This design was run with a modified .lib file in place of the original IHP SG13G2 PDK's. Gate delays, capacitances and power were changed (see the excerpt below), so these are not the results of the original IHP SG13G2. The PDK's .lef, .gds and wire RC files are unchanged.

[src/rtl/seg7_pkg.sv]
// seg7_pkg: shared types and helpers for the multiplexed 7-segment scanner.
package seg7_pkg;

  localparam int unsigned SEG_W      = 7;
  localparam int unsigned MAX_DIGITS = 16;

  typedef logic [SEG_W-1:0] seg_t;

  localparam seg_t SEG_OFF = '0;

  // One-hot decode of a digit index, sized for the largest supported scanner.
  function automatic logic [MAX_DIGITS-1:0] onehot(input logic [3:0] idx);
    onehot      = '0;
    onehot[idx] = 1'b1;
  endfunction

endpackage

[src/rtl/seg7_scan_mux_if.sv]
// seg7_scan_mux_if: display-data side bundle for seg7_scan_mux.
// The brightness field exists only when SEG7_DIM_EN is defined.
interface seg7_scan_mux_if #(
  parameter int unsigned DIGITS = 4
`ifdef SEG7_DIM_EN
  ,
  parameter int unsigned CBITS  = 8
`endif
);
  import seg7_pkg::*;

  logic [SEG_W*DIGITS-1:0] segs;
  logic [DIGITS-1:0]       digit_en;
  logic                    blank;
`ifdef SEG7_DIM_EN
  logic [CBITS-1:0]        brightness;
`endif
  seg_t                    segment;
  logic [DIGITS-1:0]       anode;
  logic                    frame_tick;

  // Formatting logic that supplies patterns and observes the scan.
  modport master (
    output segs, digit_en, blank,
`ifdef SEG7_DIM_EN
    output brightness,
`endif
    input  segment, anode, frame_tick
  );

  // The scanner itself.
  modport slave (
    input  segs, digit_en, blank,
`ifdef SEG7_DIM_EN
    input  brightness,
`endif
    output segment, anode, frame_tick
  );

endinterface

[src/rtl/seg7_next_digit.sv]
// seg7_next_digit: rotating priority search for the next enabled digit,
// scanning idx+1 .. DIGITS-1, 0 .. idx. Purely combinational.
module seg7_next_digit #(
  parameter int unsigned DIGITS = 4,
  parameter int unsigned IW     = 2
) (
  input  logic [IW-1:0]     i_idx,
  input  logic [DIGITS-1:0] i_digit_en,
  output logic [IW-1:0]     o_nxt,
  output logic              o_any,
  output logic              o_wrap
);

  logic        w_found;
  int unsigned w_cand;

  // First enabled index after i_idx, wrapping; i_idx itself is tried last.
  always_comb begin
    o_nxt   = i_idx;
    w_found = 1'b0;
    w_cand  = 0;
    for (int unsigned k = 1; k <= DIGITS; k++) begin
      w_cand = (32'(i_idx) + k) % DIGITS;
      if (!w_found && i_digit_en[IW'(w_cand)]) begin
        o_nxt   = IW'(w_cand);
        w_found = 1'b1;
      end
    end
    o_any  = |i_digit_en;
    o_wrap = (o_nxt <= i_idx);
  end

endmodule

[src/rtl/seg7_scan_mux.sv]
// seg7_scan_mux: time-division multiplexer driving one shared 7-segment bus
// across DIGITS digits with a dwell of FREQ+1 clocks per enabled digit.
// Optional macro SEG7_DIM_EN adds a brightness input that gates the anode
// to the first `brightness` cycles of every dwell.
module seg7_scan_mux
  import seg7_pkg::*;
#(
  parameter int unsigned DIGITS = 4,
  parameter int unsigned FREQ   = 250,
  parameter int unsigned CBITS  = 8
) (
  input  logic          clk,
  input  logic          rst,
  seg7_scan_mux_if.slave bus
);

  localparam int unsigned IW = (DIGITS > 1) ? $clog2(DIGITS) : 1;

  if (64'(FREQ) >= (64'd1 << CBITS)) begin : g_freq_chk
    $error("seg7_scan_mux: FREQ must be smaller than 2**CBITS");
  end
  if (DIGITS < 2 || DIGITS > MAX_DIGITS) begin : g_digits_chk
    $error("seg7_scan_mux: DIGITS must be within 2..16");
  end

  logic [CBITS-1:0]  r_cnt;
  logic [IW-1:0]     r_idx;
  seg_t              r_pat;
  logic [DIGITS-1:0] r_sel;
  seg_t              r_segment;
  logic [DIGITS-1:0] r_anode;
  logic              r_tick;

  logic [IW-1:0]     w_nxt;
  logic              w_any;
  logic              w_wrap;
  logic              w_switch;
  seg_t              w_pat_nxt;
  logic [DIGITS-1:0] w_sel_nxt;

  seg7_next_digit #(
    .DIGITS (DIGITS),
    .IW     (IW)
  ) u_next (
    .i_idx      (r_idx),
    .i_digit_en (bus.digit_en),
    .o_nxt      (w_nxt),
    .o_any      (w_any),
    .o_wrap     (w_wrap)
  );

  // Latched pattern/select for the current digit; only changes at a switch.
  always_comb begin
    w_switch  = !(r_cnt < CBITS'(FREQ));
    w_pat_nxt = r_pat;
    w_sel_nxt = r_sel;
    if (w_switch) begin
      if (w_any) begin
        w_pat_nxt = bus.segs[32'(w_nxt)*SEG_W +: SEG_W];
        w_sel_nxt = DIGITS'(onehot(4'(w_nxt)));
      end else begin
        w_pat_nxt = SEG_OFF;
        w_sel_nxt = '0;
      end
    end
  end

  // Dwell counter, scan index and registered outputs. The latched pair
  // r_pat/r_sel is kept apart from the output registers so that blanking
  // only masks the outputs and release restores the current digit at once.
  always_ff @(posedge clk or posedge rst) begin
    if (rst) begin
      r_cnt     <= '0;
      r_idx     <= IW'(DIGITS-1);
      r_pat     <= SEG_OFF;
      r_sel     <= '0;
      r_segment <= SEG_OFF;
      r_anode   <= '0;
      r_tick    <= 1'b0;
    end else begin
      r_cnt <= w_switch ? '0 : r_cnt + 1'b1;
      if (w_switch && w_any) begin
        r_idx <= w_nxt;
      end
      r_pat     <= w_pat_nxt;
      r_sel     <= w_sel_nxt;
      r_segment <= bus.blank ? SEG_OFF : w_pat_nxt;
      r_anode   <= bus.blank ? '0 : w_sel_nxt;
      r_tick    <= w_switch && w_any && w_wrap;
    end
  end

  assign bus.segment    = r_segment;
  assign bus.frame_tick = r_tick;

`ifdef SEG7_DIM_EN
  logic [CBITS-1:0] r_bright;

  // Registered brightness so the anode gate depends only on flops.
  always_ff @(posedge clk or posedge rst) begin
    if (rst) begin
      r_bright <= '0;
    end else begin
      r_bright <= bus.brightness;
    end
  end

  assign bus.anode = r_anode & {DIGITS{r_cnt < r_bright}};
`else
  assign bus.anode = r_anode;
`endif

endmodule
[src/flat_wrapper.sv]
// flat-port wrapper written by rule: the top's interface ports become plain ports
module seg7_scan_mux_flat import seg7_pkg::*;
#(
  parameter int unsigned DIGITS = 4,
  parameter int unsigned FREQ   = 250,
  parameter int unsigned CBITS  = 8
)
  (clk, rst, bus_segs, bus_digit_en, bus_blank, bus_segment, bus_anode, bus_frame_tick);
  seg7_scan_mux_if #(.DIGITS(DIGITS)) bus_i ();
  input  logic clk;
  input  logic rst;
  input wire logic [$bits(bus_i.segs)-1:0] bus_segs;
  input wire logic [$bits(bus_i.digit_en)-1:0] bus_digit_en;
  input wire logic [$bits(bus_i.blank)-1:0] bus_blank;
  output wire logic [$bits(bus_i.segment)-1:0] bus_segment;
  output wire logic [$bits(bus_i.anode)-1:0] bus_anode;
  output wire logic [$bits(bus_i.frame_tick)-1:0] bus_frame_tick;
  assign bus_i.segs = bus_segs;
  assign bus_i.digit_en = bus_digit_en;
  assign bus_i.blank = bus_blank;
  assign bus_segment = bus_i.segment;
  assign bus_anode = bus_i.anode;
  assign bus_frame_tick = bus_i.frame_tick;
  seg7_scan_mux #(.DIGITS(DIGITS), .FREQ(FREQ), .CBITS(CBITS)) u_core (.clk(clk), .rst(rst), .bus(bus_i));
endmodule
[config.mk]
export PLATFORM = ihp-sg13g2
export DESIGN_NAME = seg7_scan_mux_flat
export DESIGN_NICKNAME = d
export VERILOG_FILES = /design/src/rtl/seg7_pkg.sv /design/src/rtl/seg7_scan_mux_if.sv /design/src/rtl/seg7_next_digit.sv /design/src/rtl/seg7_scan_mux.sv /design/src/flat_wrapper.sv
export SDC_FILE = /design/constraint.sdc
export NUM_CORES = 1
export LEC_CHECK = 0
export ABC_CLOCK_PERIOD_IN_PS = 1500
export BUFFER_PORTS_ARGS = -buffer_cell sg13g2_buf_4
export CORE_ASPECT_RATIO = 0.9
export CORE_MARGIN = 25
export CORE_UTILIZATION = 37
export DETAILED_ROUTE_END_ITERATION = 16
export GPL_ROUTABILITY_DRIVEN = 0
export LIB_FILES = /design/modified/sg13g2_stdcell_typ_1p20V_25C.lib
export PLACE_DENSITY = 0.64
export REMOVE_ABC_BUFFERS = 1
export SLEW_MARGIN = 0
export SYNTH_ARGS = -nofsm -noshare
export SYNTH_HDL_FRONTEND = slang
export SYNTH_SLANG_ARGS = --single-unit
[constraint.sdc]
create_clock -name clk -period 1.5 [get_ports clk]
set_input_delay 0 -clock clk [delete_from_list [all_inputs] [get_ports clk]]
set_output_delay 0 -clock clk [all_outputs]
set_load 0.01 [all_outputs]
[ihp-sg13g2_excerpts/config.mk]
# From ihp-sg13g2/config.mk (excerpt)
# The design's config.mk overrides what is set with ?=.
export DONT_USE_CELLS += \
sg13g2_lgcp_1 \
sg13g2_sighold \
sg13g2_slgcp_1 \
sg13g2_dfrbp_2
export IO_PLACER_V ?= Metal2
export IO_PLACER_H ?= Metal3
export CORE_MARGIN ?= 17.5
export PLACE_DENSITY ?= 0.65
export MIN_ROUTING_LAYER    ?= Metal2
export MAX_ROUTING_LAYER    ?= Metal5
[ihp-sg13g2_excerpts/tech.lef]
# From ihp-sg13g2/lef/sg13g2_tech.lef (excerpt)
LAYER Metal2
  TYPE ROUTING ;
  DIRECTION VERTICAL ;
  PITCH 0.48 ;
  WIDTH 0.20 ;
END Metal2
LAYER Metal3
  TYPE ROUTING ;
  DIRECTION HORIZONTAL ;
  PITCH 0.42 ;
  WIDTH 0.20 ;
END Metal3
LAYER Metal4
  TYPE ROUTING ;
  DIRECTION VERTICAL ;
  PITCH 0.48 ;
  WIDTH 0.20 ;
END Metal4
LAYER Metal5
  TYPE ROUTING ;
  DIRECTION HORIZONTAL ;
  PITCH 0.42 ;
  WIDTH 0.20 ;
END Metal5
# From ihp-sg13g2/lef/sg13g2_stdcell.lef (excerpt)
SITE CoreSite
  CLASS CORE ;
  SIZE 0.48 BY 3.78 ;
END CoreSite
[ihp-sg13g2_excerpts/setRC.tcl]
# From ihp-sg13g2/setRC.tcl (excerpt)
# Resistance in kohm and capacitance in pF, per um of wire. Final timing uses extracted values instead.
set_layer_rc -layer Metal2 -resistance 2.53519E-03 -capacitance 1.69121E-04
set_layer_rc -layer Metal3 -resistance 1.54329E-03 -capacitance 1.82832E-04
set_layer_rc -layer Metal4 -resistance 6.31424E-04 -capacitance 1.66454E-04
set_layer_rc -layer Metal5 -resistance 6.84051E-04 -capacitance 8.57431E-05
set_wire_rc -signal -resistance 2.07259E-03 -capacitance 1.73072E-04
set_wire_rc -clock -resistance 2.48603E-03 -capacitance 1.44812E-04
[ihp-sg13g2_excerpts/modified/cells.lib]
/* modified .lib: these are not the original PDK's values */
/* Excerpt of the modified library that the flow read. Cells: for some kinds of gate, the type with
   the most total area after synthesis (run 1). It also covers part of the worst setup path after
   synthesis (run 1). Some of that path's arcs have their delay table, with only the index points
   near the path's slews and loads. Of an arc's conditions, only those that set its delay on the
   path are kept. The other tables are samples, cut to their first index points. Other cells,
   attributes and tables are omitted. */
/* /design/modified/sg13g2_stdcell_typ_1p20V_25C.lib (modified) */
library (sg13g2_stdcell_typ_1p20V_25C) {
  delay_model : table_lookup;
  capacitive_load_unit (1,pf);
  leakage_power_unit : "1pW";
  time_unit : "1ns";
  voltage_unit : "1V";
  input_threshold_pct_fall : 50;
  input_threshold_pct_rise : 50;
  nom_voltage : 1.2;
  output_threshold_pct_fall : 50;
  output_threshold_pct_rise : 50;
  slew_lower_threshold_pct_fall : 20;
  slew_lower_threshold_pct_rise : 20;
  slew_upper_threshold_pct_fall : 80;
  slew_upper_threshold_pct_rise : 80;
  power_lut_template (POWER_7x7ds1) {
    variable_1 : input_transition_time;
    variable_2 : total_output_net_capacitance;
  }
  lu_table_template (TIMING_DELAY_7x7ds1) {
    variable_1 : input_net_transition;
    variable_2 : total_output_net_capacitance;
  }
  power_lut_template (passive_POWER_7x1ds1) {
    variable_1 : input_transition_time;
  }
  cell (sg13g2_a22oi_1) {
    area : 10.8486;
    cell_leakage_power : 198.577;
    pin (Y) {
      direction : "output";
      function : "!((A1*A2)+(B1*B2))";
      max_capacitance : 0.3;
      timing () {
        related_pin : "B1";
        timing_sense : negative_unate;
        timing_type : combinational;
        when : "(A1 * !A2)";
        cell_rise (TIMING_DELAY_7x7ds1) {
          index_1 ("0.0186, 0.0966");
          index_2 ("0.001, 0.0234, 0.039");
          values ( \
            "0.0507409, 0.168464, 0.248743", \
            "0.0779583, 0.200452, 0.280979" \
          );
        }
      }
      internal_power () {
        related_pin : "B2";
        rise_power (POWER_7x7ds1) {
          index_1 ("0.0186, 0.0966");
          index_2 ("0.001, 0.0234");
          values ( \
            "0.00484519, 0.00530271", \
            "0.00434936, 0.00487933" \
          );
        }
      }
    }
    pin (A1) {
      direction : "input";
      capacitance : 0.00297947;
    }
    pin (A2) {
      direction : "input";
      capacitance : 0.00297186;
    }
    pin (B1) {
      direction : "input";
      capacitance : 0.00291636;
    }
    pin (B2) {
      direction : "input";
      capacitance : 0.00289477;
    }
  }
  cell (sg13g2_and2_1) {
    area : 9.072;
    cell_leakage_power : 152.747;
    pin (X) {
      direction : "output";
      function : "(A*B)";
      max_capacitance : 0.3;
      timing () {
        related_pin : "A";
        timing_sense : positive_unate;
        timing_type : combinational;
        cell_rise (TIMING_DELAY_7x7ds1) {
          index_1 ("0.0186, 0.0966");
          index_2 ("0.001, 0.0234, 0.039");
          values ( \
            "0.0702754, 0.143187, 0.189512", \
            "0.104396, 0.17834, 0.224584" \
          );
        }
      }
    }
    pin (A) {
      direction : "input";
      capacitance : 0.00289852;
    }
    pin (B) {
      direction : "input";
      capacitance : 0.00289118;
    }
  }
  cell (sg13g2_buf_8) {
    area : 23.5872;
    cell_leakage_power : 671.909;
    pin (X) {
      direction : "output";
      function : "A";
      max_capacitance : 2.4;
      timing () {
        related_pin : "A";
        timing_sense : positive_unate;
        timing_type : combinational;
        cell_rise (TIMING_DELAY_7x7ds1) {
          index_1 ("0.0186, 0.0966, 0.174");
          index_2 ("0.001, 0.1872");
          values ( \
            "0.0743076, 0.171186", \
            "0.124592, 0.223034", \
            "0.157307, 0.25836" \
          );
        }
      }
    }
    pin (A) {
      direction : "input";
      capacitance : 0.00848012;
    }
  }
  cell (sg13g2_dfrbpq_1) {
    area : 48.9888;
    cell_leakage_power : 633.04;
    pin (Q) {
      direction : "output";
      function : "IQ";
      max_capacitance : 0.3;
      timing () {
        related_pin : "CLK";
        timing_sense : non_unate;
        timing_type : rising_edge;
        cell_rise (TIMING_DELAY_7x7ds1) {
          index_1 ("0.0186, 0.0966, 0.174");
          index_2 ("0.001, 0.0234");
          values ( \
            "0.217274, 0.307963", \
            "0.269497, 0.360986", \
            "0.305177, 0.396498" \
          );
        }
      }
    }
    pin (CLK) {
      direction : "input";
      capacitance : 0.00282507;
      internal_power () {
        rise_power (passive_POWER_7x1ds1) {
          index_1 ("0.0186, 0.0966, 0.174");
          values ( \
            "0.0198842, 0.0191889, 0.0192364" \
          );
        }
      }
    }
    pin (D) {
      direction : "input";
      capacitance : 0.00144801;
    }
    pin (RESET_B) {
      direction : "input";
      capacitance : 0.00518839;
    }
    ff (IQ,IQN) {
      clear : "RESET_B'";
      clocked_on : "CLK";
      next_state : "D";
    }
  }
  cell (sg13g2_inv_1) {
    area : 5.4432;
    cell_leakage_power : 46.6224;
    pin (Y) {
      direction : "output";
      function : "!(A)";
      max_capacitance : 0.3;
      timing () {
        related_pin : "A";
        timing_sense : negative_unate;
        timing_type : combinational;
        cell_rise (TIMING_DELAY_7x7ds1) {
          index_1 ("0.0186, 0.0966, 0.174");
          index_2 ("0.001, 0.0234");
          values ( \
            "0.0292019, 0.120554", \
            "0.0565634, 0.180878", \
            "0.0702322, 0.228663" \
          );
        }
      }
    }
    pin (A) {
      direction : "input";
      capacitance : 0.00352696;
    }
  }
  cell (sg13g2_mux2_1) {
    area : 18.144;
    cell_leakage_power : 339.948;
    pin (X) {
      direction : "output";
      function : "(!S*A0)+(S*A1)";
      max_capacitance : 0.3;
      timing () {
        related_pin : "S";
        timing_sense : negative_unate;
        timing_type : combinational;
        when : "(A0 * !A1)";
        cell_fall (TIMING_DELAY_7x7ds1) {
          index_1 ("0.0186, 0.0966");
          index_2 ("0.001, 0.0234, 0.039");
          values ( \
            "0.112272, 0.165794, 0.195057", \
            "0.139314, 0.192778, 0.222139" \
          );
        }
      }
      internal_power () {
        related_pin : "S";
        rise_power (POWER_7x7ds1) {
          index_1 ("0.0186, 0.0966");
          index_2 ("0.001, 0.0234");
          values ( \
            "0.00998445, 0.0104031", \
            "0.00988397, 0.0102814" \
          );
        }
      }
    }
    pin (A0) {
      direction : "input";
      capacitance : 0.00319763;
    }
    pin (A1) {
      direction : "input";
      capacitance : 0.0033173;
    }
    pin (S) {
      direction : "input";
      capacitance : 0.00580786;
    }
  }
  cell (sg13g2_nand2_1) {
    area : 7.2576;
    cell_leakage_power : 97.4947;
    pin (Y) {
      direction : "output";
      function : "!(A*B)";
      max_capacitance : 0.3;
      timing () {
        related_pin : "B";
        timing_sense : negative_unate;
        timing_type : combinational;
        cell_fall (TIMING_DELAY_7x7ds1) {
          index_1 ("0.0186, 0.0966");
          index_2 ("0.001, 0.0234, 0.039");
          values ( \
            "0.048384, 0.176881, 0.264765", \
            "0.0823783, 0.227783, 0.316749" \
          );
        }
      }
    }
    pin (A) {
      direction : "input";
      capacitance : 0.00372285;
    }
    pin (B) {
      direction : "input";
      capacitance : 0.00384177;
    }
  }
  cell (sg13g2_nor2_1) {
    area : 7.2576;
    cell_leakage_power : 122.727;
    pin (Y) {
      direction : "output";
      function : "!(A+B)";
      max_capacitance : 0.3;
      timing () {
        related_pin : "A";
        timing_sense : negative_unate;
        timing_type : combinational;
        cell_rise (TIMING_DELAY_7x7ds1) {
          index_1 ("0.0186, 0.0966");
          index_2 ("0.001, 0.0234, 0.039");
          values ( \
            "0.0381726, 0.157354, 0.239053", \
            "0.0597056, 0.185676, 0.26765" \
          );
        }
      }
    }
    pin (A) {
      direction : "input";
      capacitance : 0.00392248;
    }
    pin (B) {
      direction : "input";
      capacitance : 0.00376559;
    }
  }
  cell (sg13g2_o21ai_1) {
    area : 9.072;
    cell_leakage_power : 188.694;
    pin (Y) {
      direction : "output";
      function : "!((A1+A2)*B1)";
      max_capacitance : 0.3;
      timing () {
        related_pin : "A1";
        timing_sense : negative_unate;
        timing_type : combinational;
        cell_rise (TIMING_DELAY_7x7ds1) {
          index_1 ("0.0186, 0.0966, 0.174");
          index_2 ("0.001, 0.0234, 0.039");
          values ( \
            "0.0768677, 0.257171, 0.380632", \
            "0.109651, 0.294437, 0.418223", \
            "0.130967, 0.32633, 0.450569" \
          );
        }
      }
    }
    pin (A1) {
      direction : "input";
      capacitance : 0.00468645;
    }
    pin (A2) {
      direction : "input";
      capacitance : 0.00464343;
    }
    pin (B1) {
      direction : "input";
      capacitance : 0.00446139;
    }
  }
  cell (sg13g2_or2_1) {
    area : 9.072;
    cell_leakage_power : 129.831;
    pin (X) {
      direction : "output";
      function : "(A+B)";
      max_capacitance : 0.3;
      timing () {
        related_pin : "A";
        timing_sense : positive_unate;
        timing_type : combinational;
        cell_rise (TIMING_DELAY_7x7ds1) {
          index_1 ("0.0186, 0.0966");
          index_2 ("0.001, 0.0234, 0.039");
          values ( \
            "0.0783497, 0.170054, 0.230426", \
            "0.130007, 0.222439, 0.282884" \
          );
        }
      }
    }
    pin (A) {
      direction : "input";
      capacitance : 0.00274031;
    }
    pin (B) {
      direction : "input";
      capacitance : 0.0025498;
    }
  }
  cell (sg13g2_xor2_1) {
    area : 14.5152;
    cell_leakage_power : 160.791;
    pin (X) {
      direction : "output";
      function : "(A^B)";
      max_capacitance : 0.3;
      timing () {
        related_pin : "A";
        timing_sense : non_unate;
        timing_type : combinational;
        cell_rise (TIMING_DELAY_7x7ds1) {
          index_1 ("0.0186, 0.0966, 0.174");
          index_2 ("0.001, 0.0234");
          values ( \
            "0.087502, 0.284094", \
            "0.130136, 0.333413", \
            "0.156226, 0.374929" \
          );
        }
      }
    }
    pin (A) {
      direction : "input";
      capacitance : 0.00729649;
    }
    pin (B) {
      direction : "input";
      capacitance : 0.00652222;
    }
  }
}
# results with the modified .lib
; After elaboration in Yosys (flattened, before gate mapping)
; Index checks and enable logic that the tools add are counted.
[totals]
ff_bits = 33
inputBits = 35
out_inout_bits = 12
elab_cells = 57
[classes]
n_addsub = 5
n_mul = 1
n_lt_le_gt_ge = 8
shift = 1
muxes = 24
n_reduce_logical = 11
[op_table]
columns = operator, n
row1 = $shiftx 28x6->7, 1
row2 = $mux 7, 3
row3 = $lt 2x3->1 const B, 4
row4 = $mux 4, 3
row5 = $add 8x1->8 const B, 1
row6 = $bmux 1 s2, 4
row7 = $lt 8x8->1 const B, 1
row8 = $mux 1, 8
row9 = $mux 2, 4
row10 = $mux 8, 1
row11 = $logic_and 1x1->1, 6
row12 = $lt 2x5->1 const B, 1
row13 = $mul 2x3->5 const B, 1
row14 = $add 2x1->2 const B, 2
row15 = $add 2x2->2 const B, 2
row16 = $logic_not 1->1, 4
row17 = $reduce_or 4->1, 1
row18 = $demux 1 s2, 1
row19 = $ge 2x1->1 const B, 1
row20 = $le 2x2->1, 1

; Depth between registers and ports, before layout
; Gate-level depths: netlist (run 1).
[depth]
word_depth = 20
mapped_depth = 9
mapped_depth_nobuf = 6

; Modules after synthesis
; A second synthesis (run 1) with hierarchy kept.
[unflattened]
cells_unflattened = 173
hier_area_um2 = 3189.6
[by_module_without_submodules]
columns = mod, instances, cells_per_inst, area_per_inst_um2, seq_area_each_um2
row1 = seg7_scan_mux, 1, 153, 2988.3, 1616.6
row2 = seg7_next_digit, 1, 20, 201.3, 0.0

; Least setup slack after synthesis (run 1)
; No wires, ideal clock.
[synth_timing]
kind = flip-flop to flip-flop
from = reg u_core.r_idx[0]
to = reg u_core.r_segment[0], in the netlist u_core.bus.segment[0]
setup_ns = 0.176
arrival_ns = 1.309
slack_ns = 0.015
stages_incl_launch_ff = 10
n_path_buf = 3
path_cell_list = dfrbpq_1 -> buf_8 -> nand2_1 -> a21o_1 -> a221oi_1 -> buf_8 -> buf_8 -> mux2_1 -> a22oi_1 -> nand2_1
[synth_between]
elab_chain_cells = 18
word_cells_on_any_way = 30
classes_between = 4 x add/sub / 1 x mul / 1 x shift / 18 x mux / 6 x reduce/logical
[synth_rtl]
columns = item, line_no
row1 = from (decl), seg7_scan_mux.sv:27  ; logic [IW-1:0] r_idx;
row2 = from (signal assigned), seg7_scan_mux.sv:74  ; r_idx <= IW'(DIGITS-1);
row3 = from (signal assigned), seg7_scan_mux.sv:83  ; r_idx <= w_nxt;
row4 = $add 2x1->2, seg7_next_digit.sv:23  ; w_cand = (32'(i_idx) + k) % DIGITS;
row5 = $bmux 1 s2, seg7_next_digit.sv:24  ; if (!w_found && i_digit_en[IW'(w_cand)]) begin
row6 = $mux 1 (not written as such), seg7_next_digit.sv:24
row7 = $mux 1, seg7_next_digit.sv:24
row8 = $logic_not 1->1, seg7_next_digit.sv:24
row9 = $logic_and 1x1->1, seg7_next_digit.sv:24
row10 = $mux 1, seg7_next_digit.sv:24
row11 = $logic_not 1->1, seg7_next_digit.sv:24
row12 = [2 not listed], --
row13 = $logic_not 1->1, seg7_next_digit.sv:24
row14 = $logic_and 1x1->1, seg7_next_digit.sv:24
row15 = $mux 2 (*), seg7_next_digit.sv:24
row16 = $mul 2x3->5 (*), seg7_scan_mux.sv:59  ; w_pat_nxt = bus.segs[32'(w_nxt)*SEG_W +: SEG_W];
row17 = $shiftx 28x6->7 (*), seg7_scan_mux.sv:59
row18 = $mux 7 (*), seg7_scan_mux.sv:58  ; if (w_any) begin
row19 = $mux 7 (*), seg7_scan_mux.sv:57  ; if (w_switch) begin
row20 = $mux 7 (*), seg7_scan_mux.sv:87  ; r_segment <= bus.blank ? SEG_OFF : w_pat_nxt;
row21 = to (signal assigned), seg7_scan_mux.sv:87
row22 = to (decl), seg7_scan_mux.sv:30  ; seg_t r_segment;
; Mark *: on every way between the ends. The rest lies on a longest branch, timed or not. The select of a mux whose other input is x is not followed.
; A chain may end at the register's enable or synchronous reset.

; Final worst setup path (run 1)
[layout_timing]
from = reg u_core.r_cnt[7]
to = reg u_core.r_pat[2]
[layout_between]
elab_chain_cells = 2
[layout_rtl]
columns = item, line_no
row1 = from (decl), seg7_scan_mux.sv:26  ; logic [CBITS-1:0] r_cnt;
row2 = from (signal assigned), seg7_scan_mux.sv:81  ; r_cnt <= w_switch ? '0 : r_cnt + 1'b1;
row3 = $lt 8x8->1, seg7_scan_mux.sv:54  ; w_switch = !(r_cnt < CBITS'(FREQ));
row4 = $mux 7, seg7_scan_mux.sv:57
row5 = via u_core.w_pat_nxt[2], seg7_scan_mux.sv:38  ; seg_t w_pat_nxt;
row6 = to (signal assigned), seg7_scan_mux.sv:85  ; r_pat <= w_pat_nxt;
row7 = to (decl), seg7_scan_mux.sv:28  ; seg_t r_pat;
; The timed path passes the listed nets, and every way through them passes these cells.

; Use of the excerpt's cells after synthesis (run 1)
[synth_cell_usage]
columns = cell, n, total_area_um2
row1 = dfrbpq_1, 33, 1616.6
row2 = mux2_1, 14, 254.0
row3 = a22oi_1, 17, 184.4
row4 = nand2_1, 21, 152.4
row5 = nor2_1, 14, 101.6
row6 = o21ai_1, 11, 99.8
row7 = inv_1, 14, 76.2
row8 = buf_8, 3, 70.8
row9 = xor2_1, 4, 58.1
row10 = or2_1, 2, 18.1
row11 = and2_1, 1, 9.1
row12 = types not in the excerpt (16), 34, 382.8
row13 = total, 168, 3024.0

; Worst setup path after synthesis (run 1), arc by arc
; No wires, ideal clock.
[synth_path_start]
kind = flip-flop to flip-flop
launch_clk_at_ns = 0.0000
[synth_path_arcs]
columns = cell, pins, edge_in_out, in_slew_ns, load_pF, arc_delay_ns
row1 = dfrbpq_1, CLK -> Q, rise -> rise, 0.0000, 0.0086, 0.2356
row2 = buf_8, A -> X, rise -> rise, 0.0645, 0.0286, 0.1184
row3 = nand2_1, B -> Y, rise -> fall, 0.0395, 0.0064, 0.0896
row4 = a21o_1, A2 -> X, fall -> fall, 0.0688, 0.0028, 0.1121
row5 = a221oi_1, A2 -> Y, fall -> rise, 0.0244, 0.0086, 0.1681
row6 = buf_8, A -> X, rise -> rise, 0.1564, 0.0555, 0.1793
row7 = buf_8, A -> X, rise -> rise, 0.0614, 0.0487, 0.1269
row8 = mux2_1, S -> X, rise -> fall, 0.0520, 0.0056, 0.1348
row9 = a22oi_1, B1 -> Y, fall -> rise, 0.0340, 0.0040, 0.0720
row10 = nand2_1, B -> Y, rise -> fall, 0.0673, 0.0015, 0.0725
[synth_capture]
arrival_ns = 1.3092
t_required_ns = 1.3245
slack_ns = 0.0153

# results with the modified .lib
==> flow_metrics.env, run 1 <==
export IMPL_slew_violations=0
export IMPL_hpwl_um=4890
export IMPL_cts_num_sinks=33
export IMPL_path_cells="nand3_1 > or4_1 > buf_8 > nor2_2 > buf_2 > a22oi_1 > o21ai_1"
export IMPL_portBuffers=46
export IMPL_coreArea_mm2=0.007864
export IMPL_final_cell_count_no_fill=265
export IMPL_drt_iter0_drc=57
export IMPL_via_per_inst=5.396
export IMPL_dr_pass1_iters=4
export IMPL_grt_ovfl_total=0
export IMPL_status="finished with violations"
export IMPL_worstPathArrival_ps=1690
export IMPL_worstSetupEndpointType="flop"
export IMPL_reg2reg_slack_ps=-70
export IMPL_p_leak_nw=356.0
export IMPL_grt_usage=0.04510
export IMPL_cap_violations=0
export IMPL_antenna_found_initial=0
export IMPL_clock_latency_ps=310
export IMPL_die_x_um=145.3
export IMPL_stdcell_area_mm2=0.004249
export IMPL_setup_slack_ps=-73.08
export IMPL_hold_class="in -> reg"
export IMPL_grt_pass1_vias=1502
export IMPL_drt_wl_total_um=6358
export IMPL_final_hold_viol_count=0
export IMPL_switching_share=0.1073
export IMPL_start_util=0.3846
export IMPL_crit_path_start_kind="flop"
export IMPL_dieHeight_um=135.8
export IMPL_route_vias_total=1430
export IMPL_violations="setup timing"
export IMPL_fin_crit_ps=1573
export IMPL_yosys_register_bits=33
export IMPL_areaGrowthSynthToFinish_pct=40.49
export IMPL_synth_seq_area_share=0.5346
export IMPL_drc=0
export IMPL_critPathRequiredTime_ps=1620
export IMPL_post_place_cells=242
export IMPL_p_int_w=0.002620
export IMPL_crit_family="simple AND/OR/NAND/NOR gates"
export IMPL_power_w=0.002935
export IMPL_power_switching_w=0.0003150
export IMPL_drive_gt1_frac=0.3245
export IMPL_path_class="reg -> reg"
export IMPL_io_pins=47
export IMPL_grt_setup_unrepaired="yes"
export IMPL_clkPwrFrac=0.198
export IMPL_drv_fanout=0
export IMPL_syn_area_mm2=0.003025
export IMPL_grt_pass1_wl_um=9698
export IMPL_relSlewSlack=0.8726
export IMPL_synth_avg_cell_area_um2=18.00
export IMPL_die_area_mm2=0.01973
export IMPL_cts_root_buf="buf_4"
export IMPL_place_area_mm2=0.003870
export IMPL_rr_startpoint="u_core.r_cnt[7]"
export IMPL_yosys_warnings=1
export IMPL_fp_row_count=22
export IMPL_cpMaxStageDelayCell="or4_1"
export IMPL_setup_viol=13
export IMPL_pwr_share_seq=0.716
export IMPL_wl_per_cell_um=23.99
export IMPL_pwr_share_comb=0.086
export IMPL_worstHoldStart="bus_digit_en[2]"
export IMPL_numCtsBuffers=9
export IMPL_powerDensity_mw_per_mm2=690.7
export IMPL_max_freq_mhz=635.7
export IMPL_htreeDepth=3
export IMPL_vdd_ir_drop_max_v=0.007816
export IMPL_antenna_left=0
export IMPL_synth_cells=168
export IMPL_crit_fanout=4
export IMPL_clockBufferDepth=2
export IMPL_tightest_slew_ps=319.3
export IMPL_final_nets=295
export IMPL_tap_cells=0
export IMPL_cts_tree="built"
export IMPL_grt_max_degree=9
export IMPL_diodes=0
export IMPL_skew_ps=6.696
export IMPL_synth_cell_types=27
export IMPL_fin_crit_sh=1.049
export IMPL_path_buf_inv=2
export IMPL_cpPeakStageDelay_ps=410
export IMPL_cts_reportedPaths_clkPinSlew_ps=60
export IMPL_crit_start="u_core.r_cnt[7]"
synthesized netlist by cell type:
library cell  count  area, um^2
a21o_1            3       38.10
a21oi_1           1       9.072
a221oi_1          2       29.03
a22oi_1          17       184.4
and2_1            1       9.072
buf_1             1       7.258
buf_4             3       43.55
buf_8             3       70.76
dfrbpq_1         33        1617
inv_1            14       76.20
mux2_1           14       254.0
nand2_1          21       152.4
nand2_2           1       10.89
nand2b_1          1       9.072
nand3_1           4       36.29
nand4_1           2       21.77
nor2_1           14       101.6
nor2_2            2       21.77
nor2b_1           4       36.29
nor2b_2           3       38.10
nor3_1            3       27.22
nor4_1            1       10.89
o21ai_1          11       99.79
or2_1             2       18.14
or4_1             1       14.52
xnor2_1           2       29.03
xor2_1            4       58.06
power groups by stage:
| stage | sequential (W) | clock, W | combinational, W |
|---|---|---|---|
| 2_1_floorplan | 0.00213 | 0 | 0.000116 |
| 3_3_place_gp | 0.00213 | 0 | 0.000232 |
| 3_5_place_dp | 0.00213 | 0 | 0.000233 |
| 4_1_cts | 0.00210 | 0.000599 | 0.000253 |
| 5_1_grt | 0.00210 | 0.000644 | 0.000271 |
| 6_report | 0.00210 | 0.000581 | 0.000252 |
flip-flops by register name (all words and copies together) (netlist names):
name / flops
u_core.r_idx: 2
u_core.bus.segment: 7
u_core.bus.frame_tick: 1
u_core.r_pat: 7
u_core.bus.anode: 4
u_core.r_sel: 4
u_core.r_cnt: 8
layout by cell type (no fill, tap or decap), types with 2 or more instances in the layout:
master         instances
nor2_2                 2
nand2_1               21
buf_2                 14
nand3_1                4
a21o_1                 3
nor3_1                 3
a221oi_1               2
inv_1                 14
nor2b_2                3
a22oi_1               17
or2_1                  2
dlygate4sd3_1          2
nand4_1                2
xnor2_1                2
dfrbpq_2               2
o21ai_1               11
buf_1                 25
nor2_1                14
buf_8                  6
xor2_1                 4
nor2b_1                4
mux2_1                14
buf_4                 56
dfrbpq_1              31
what timing repair did:
item / 4_1_cts / 5_1_grt
setup buffers: 4 / 1
hold buffers: 2 / 0
endpoints found under the hold margin: 5 / 0
setup endpoints to repair: 21 / 25
pin swaps: 4 / 3
resized for setup: 8 / 10
area by class of cell:
| type | count | area (um^2) |
|---|---|---|
| clock buffers | 16 | 194.1 |
| fillers | 447 | 3614 |
| inverters | 14 | 76.20 |
| multi-input cells | 114 | 1212 |
| flip-flops and latches | 33 | 1620 |
| repair buffers | 88 | 1147 |
per-layer routing:
layer,vias up,global-route usage,part of all wire,wire [um]
Metal5,-,0,0,0
Metal4,0,0,0.0074,47
Metal3,8,0.06936,0.44,2777
Metal2,623,0.1176,0.56,3533
Metal1,799,-,-,-
per-stage QoR:
stage          setup TNS (ps)  worst slack [ps]  hold slack, ps  utilization
3_5_place_dp           -535.4            -71.81           214.7       0.4922
5_1_grt                 -2457            -168.1           14.34       0.5404
4_1_cts                -31.33            -15.57           9.594       0.5300
3_3_place_gp           -417.2            -55.62           210.7       0.4922
6_report               -347.2            -73.08           15.91       0.5404
2_1_floorplan          -11410            -556.9           64.60            -
cells by family after synthesis:
logic type,after synthesis,synth area share
AOI/OAI and AO/OA,34,0.1192
xor gates and xnor gates,6,0.02880
buffers and inverters,21,0.06540
DFF,33,0.5346
muxes,14,0.08400
and+or+nand+nor,60,0.1680
tightest hold or removal path, cell delays in order:
cell and delay (ps):
buf_4 110, nand2b_1 110, a221oi_1 70
final timing paths:
check,endpoint,cells after the start
min in group asynchronous,u_core.r_pat[0],2
hold reg to reg,u_core.r_sel[2],1
hold / removal,u_core.bus.frame_tick,3
setup reg to reg,u_core.r_pat[2],7
max in group asynchronous,u_core.bus.segment[5],3
setup / recovery,u_core.r_pat[2],7
Power figures use the tool's default switching activity.
==> run 2, diff against run 1 <==
--- a/config.mk
+++ b/config.mk
@@ -7,13 +7,15 @@
 export LEC_CHECK = 0
 export ABC_CLOCK_PERIOD_IN_PS = 1500
 export BUFFER_PORTS_ARGS = -buffer_cell sg13g2_buf_4
+export CELL_PAD_IN_SITES_DETAIL_PLACEMENT = 0
+export CELL_PAD_IN_SITES_GLOBAL_PLACEMENT = 1
 export CORE_ASPECT_RATIO = 0.9
 export CORE_MARGIN = 25
 export CORE_UTILIZATION = 37
 export DETAILED_ROUTE_END_ITERATION = 16
 export GPL_ROUTABILITY_DRIVEN = 0
 export LIB_FILES = /design/modified/sg13g2_stdcell_typ_1p20V_25C.lib
-export PLACE_DENSITY = 0.64
+export PLACE_DENSITY = 0.77
 export REMOVE_ABC_BUFFERS = 1
 export SLEW_MARGIN = 0
 export SYNTH_ARGS = -nofsm -noshare
# results with the modified .lib
==> run 2 against run 1 <==
Effect of this change:
- the flow still finishes with violations (setup timing)
- sequential share of layout area decreased by 0.26 points
- final cell count grew 3.8%
- largest cell class unchanged
- clock skew increased by 0.77 ps
- critical path type unchanged
- die area did not move
- hold slack gained 7.6 ps
- via count is 3.4% higher
==> flow_metrics.env, run 2 (same netlist as run 1, synthesis figures left out) <==
export IMPL_status="finished with violations"
export IMPL_violations="setup timing"
export IMPL_die_area_mm2=0.01973
export IMPL_critPathRequiredTime_ps=1640
export IMPL_via_per_inst=5.375
export IMPL_worstSetupEndpointType="flop"
export IMPL_portBuffers=46
export IMPL_powerDensity_mw_per_mm2=689.0
export IMPL_slew_violations=0
export IMPL_worstPathArrival_ps=1680
export IMPL_cts_tree="built"
export IMPL_numCtsBuffers=9
export IMPL_dieHeight_um=135.8
export IMPL_dr_pass1_iters=4
export IMPL_drv_fanout=0
export IMPL_setup_viol=12
export IMPL_drt_wl_total_um=6730
export IMPL_vdd_ir_drop_max_v=0.004270
export IMPL_final_cell_count_no_fill=275
export IMPL_relSlewSlack=0.8570
export IMPL_clock_latency_ps=320
export IMPL_max_freq_mhz=646.9
export IMPL_hpwl_um=5352
export IMPL_final_hold_viol_count=0
export IMPL_htreeDepth=3
export IMPL_antenna_found_initial=0
export IMPL_holdWs_ps=23.46
export IMPL_tap_cells=0
export IMPL_crit_fanout=7
export IMPL_tightest_slew_ps=358.7
export IMPL_coreArea_mm2=0.007864
export IMPL_route_vias_total=1478
export IMPL_cts_reportedPaths_clkPinSlew_ps=60
export IMPL_wl_metal3_um=2678
export IMPL_n_fill_cell=441
export IMPL_grt_pass1_vias=1608
export IMPL_fin_crit_ps=1546
export IMPL_final_cell_mix="buf_4, buf_1, dfrbpq_1"
export IMPL_fp_row_count=22
export IMPL_largest_register_ffs=8
export IMPL_grt_usage=0.04830
export IMPL_post_place_cells=244
export IMPL_wl_metal4_um=38
export IMPL_top_layer_used="Metal4"
export IMPL_drc=0
export IMPL_cap_violations=0
export IMPL_drive_gt1_frac=0.3200
export IMPL_regMostFlops="u_core.r_cnt"
export IMPL_power_w=0.002952
export IMPL_diodes=0
export IMPL_hold_class="in -> reg"
export IMPL_antenna_left=0
export IMPL_final_nets=305
export IMPL_p_leak_nw=352.9
export IMPL_fin_crit_sh=1.031
export IMPL_path_class="reg -> reg"
export IMPL_setup_slack_ps=-45.89
export IMPL_io_pins=47
export IMPL_crit_path_start_kind="flop"
export IMPL_die_x_um=145.3
export IMPL_cts_root_buf="buf_4"
export IMPL_skew_ps=7.468
export IMPL_clockBufferDepth=2
export IMPL_mostFrequentLayoutCell="buf_4"
export IMPL_drt_iter0_drc=58
export IMPL_wl_per_cell_um=24.47
export IMPL_grt_pass1_wl_um=10500
export IMPL_start_util=0.3846
export IMPL_grt_max_degree=9
export IMPL_areaGrowthSynthToFinish_pct=41.63
export IMPL_wl_metal2_um=4013
export IMPL_grt_ovfl_total=0
export IMPL_grt_setup_unrepaired="yes"
export IMPL_cts_num_sinks=33
-- run 2: cell type report --
| class | count | area (um^2) | share of cell area |
|---|---|---|---|
| clock buffer | 16 | 194.1 | 0.04532 |
| multi-input combinational | 114 | 1219 | 0.2846 |
| sequential | 33 | 1622 | 0.3787 |
| inverter | 14 | 76.20 | 0.01779 |
| timing repair buffer | 98 | 1172 | 0.2736 |
-- run 2: worst paths after layout --
kind / from / endpoint / cells after the start / slack, ps
max in group asynchronous: rst / u_core.bus.anode[0] / 3 / 920
min in group asynchronous: rst / u_core.bus.frame_tick / 2 / 140
max reg2reg: u_core.r_cnt[6] / u_core.bus.segment[0] / 7 / -50
min: bus_segs[0] / u_core.r_pat[0] / 4 / 20
min reg2reg: u_core.r_pat[1] / u_core.bus.segment[1] / 2 / 430
max: u_core.r_cnt[6] / u_core.bus.segment[0] / 7 / -50
-- run 2: metrics by stage --
step	setup TNS (ps)	util	instance area (um^2)	worst slack [ps]
2_1_floorplan	-11410	-	2903	-556.9
3_3_place_gp	-520.5	0.4952	3894	-55.12
3_5_place_dp	-1124	0.4952	3894	-116.4
4_1_cts	-595.6	0.5381	4231	-77.63
5_1_grt	-3105	0.5448	4284	-195.0
6_report	-273.6	0.5448	4284	-45.89
-- run 2: repair_timing --
action | 4_1_cts | 5_1_grt
hold buffers | 3 | 0
resized for setup | 10 | 4
setup buffers | 8 | 4
pin swaps | 7 | 9
hold endpoints to repair | 5 | 0
setup endpoints to repair | 20 | 26
-- run 2: routing by layer --
layer	vias up	track usage
Metal5	-	0
Metal4	0	0
Metal3	11	0.07006
Metal2	652	0.1318
Metal1	815	-
-- run 2: report_power, final --
| group | switching [W] | total, W | internal [W] |
|---|---|---|---|
| logic | 0.0000931 | 0.000265 | 0.000172 |
| clock network | 0.000224 | 0.000586 | 0.000362 |
| registers | 0.00000675 | 0.00210 | 0.00209 |
| total | 0.000324 | 0.00295 | 0.00263 |
-- run 2: worst max-delay path, cell delays in order (launching register included) --
cell and delay, ps:
dfrbpq_1 280, nand3_1 160, or4_1 380, buf_4 160, nor2_2 50, nor2b_2 180, a22oi_1 90, nand2_1 70
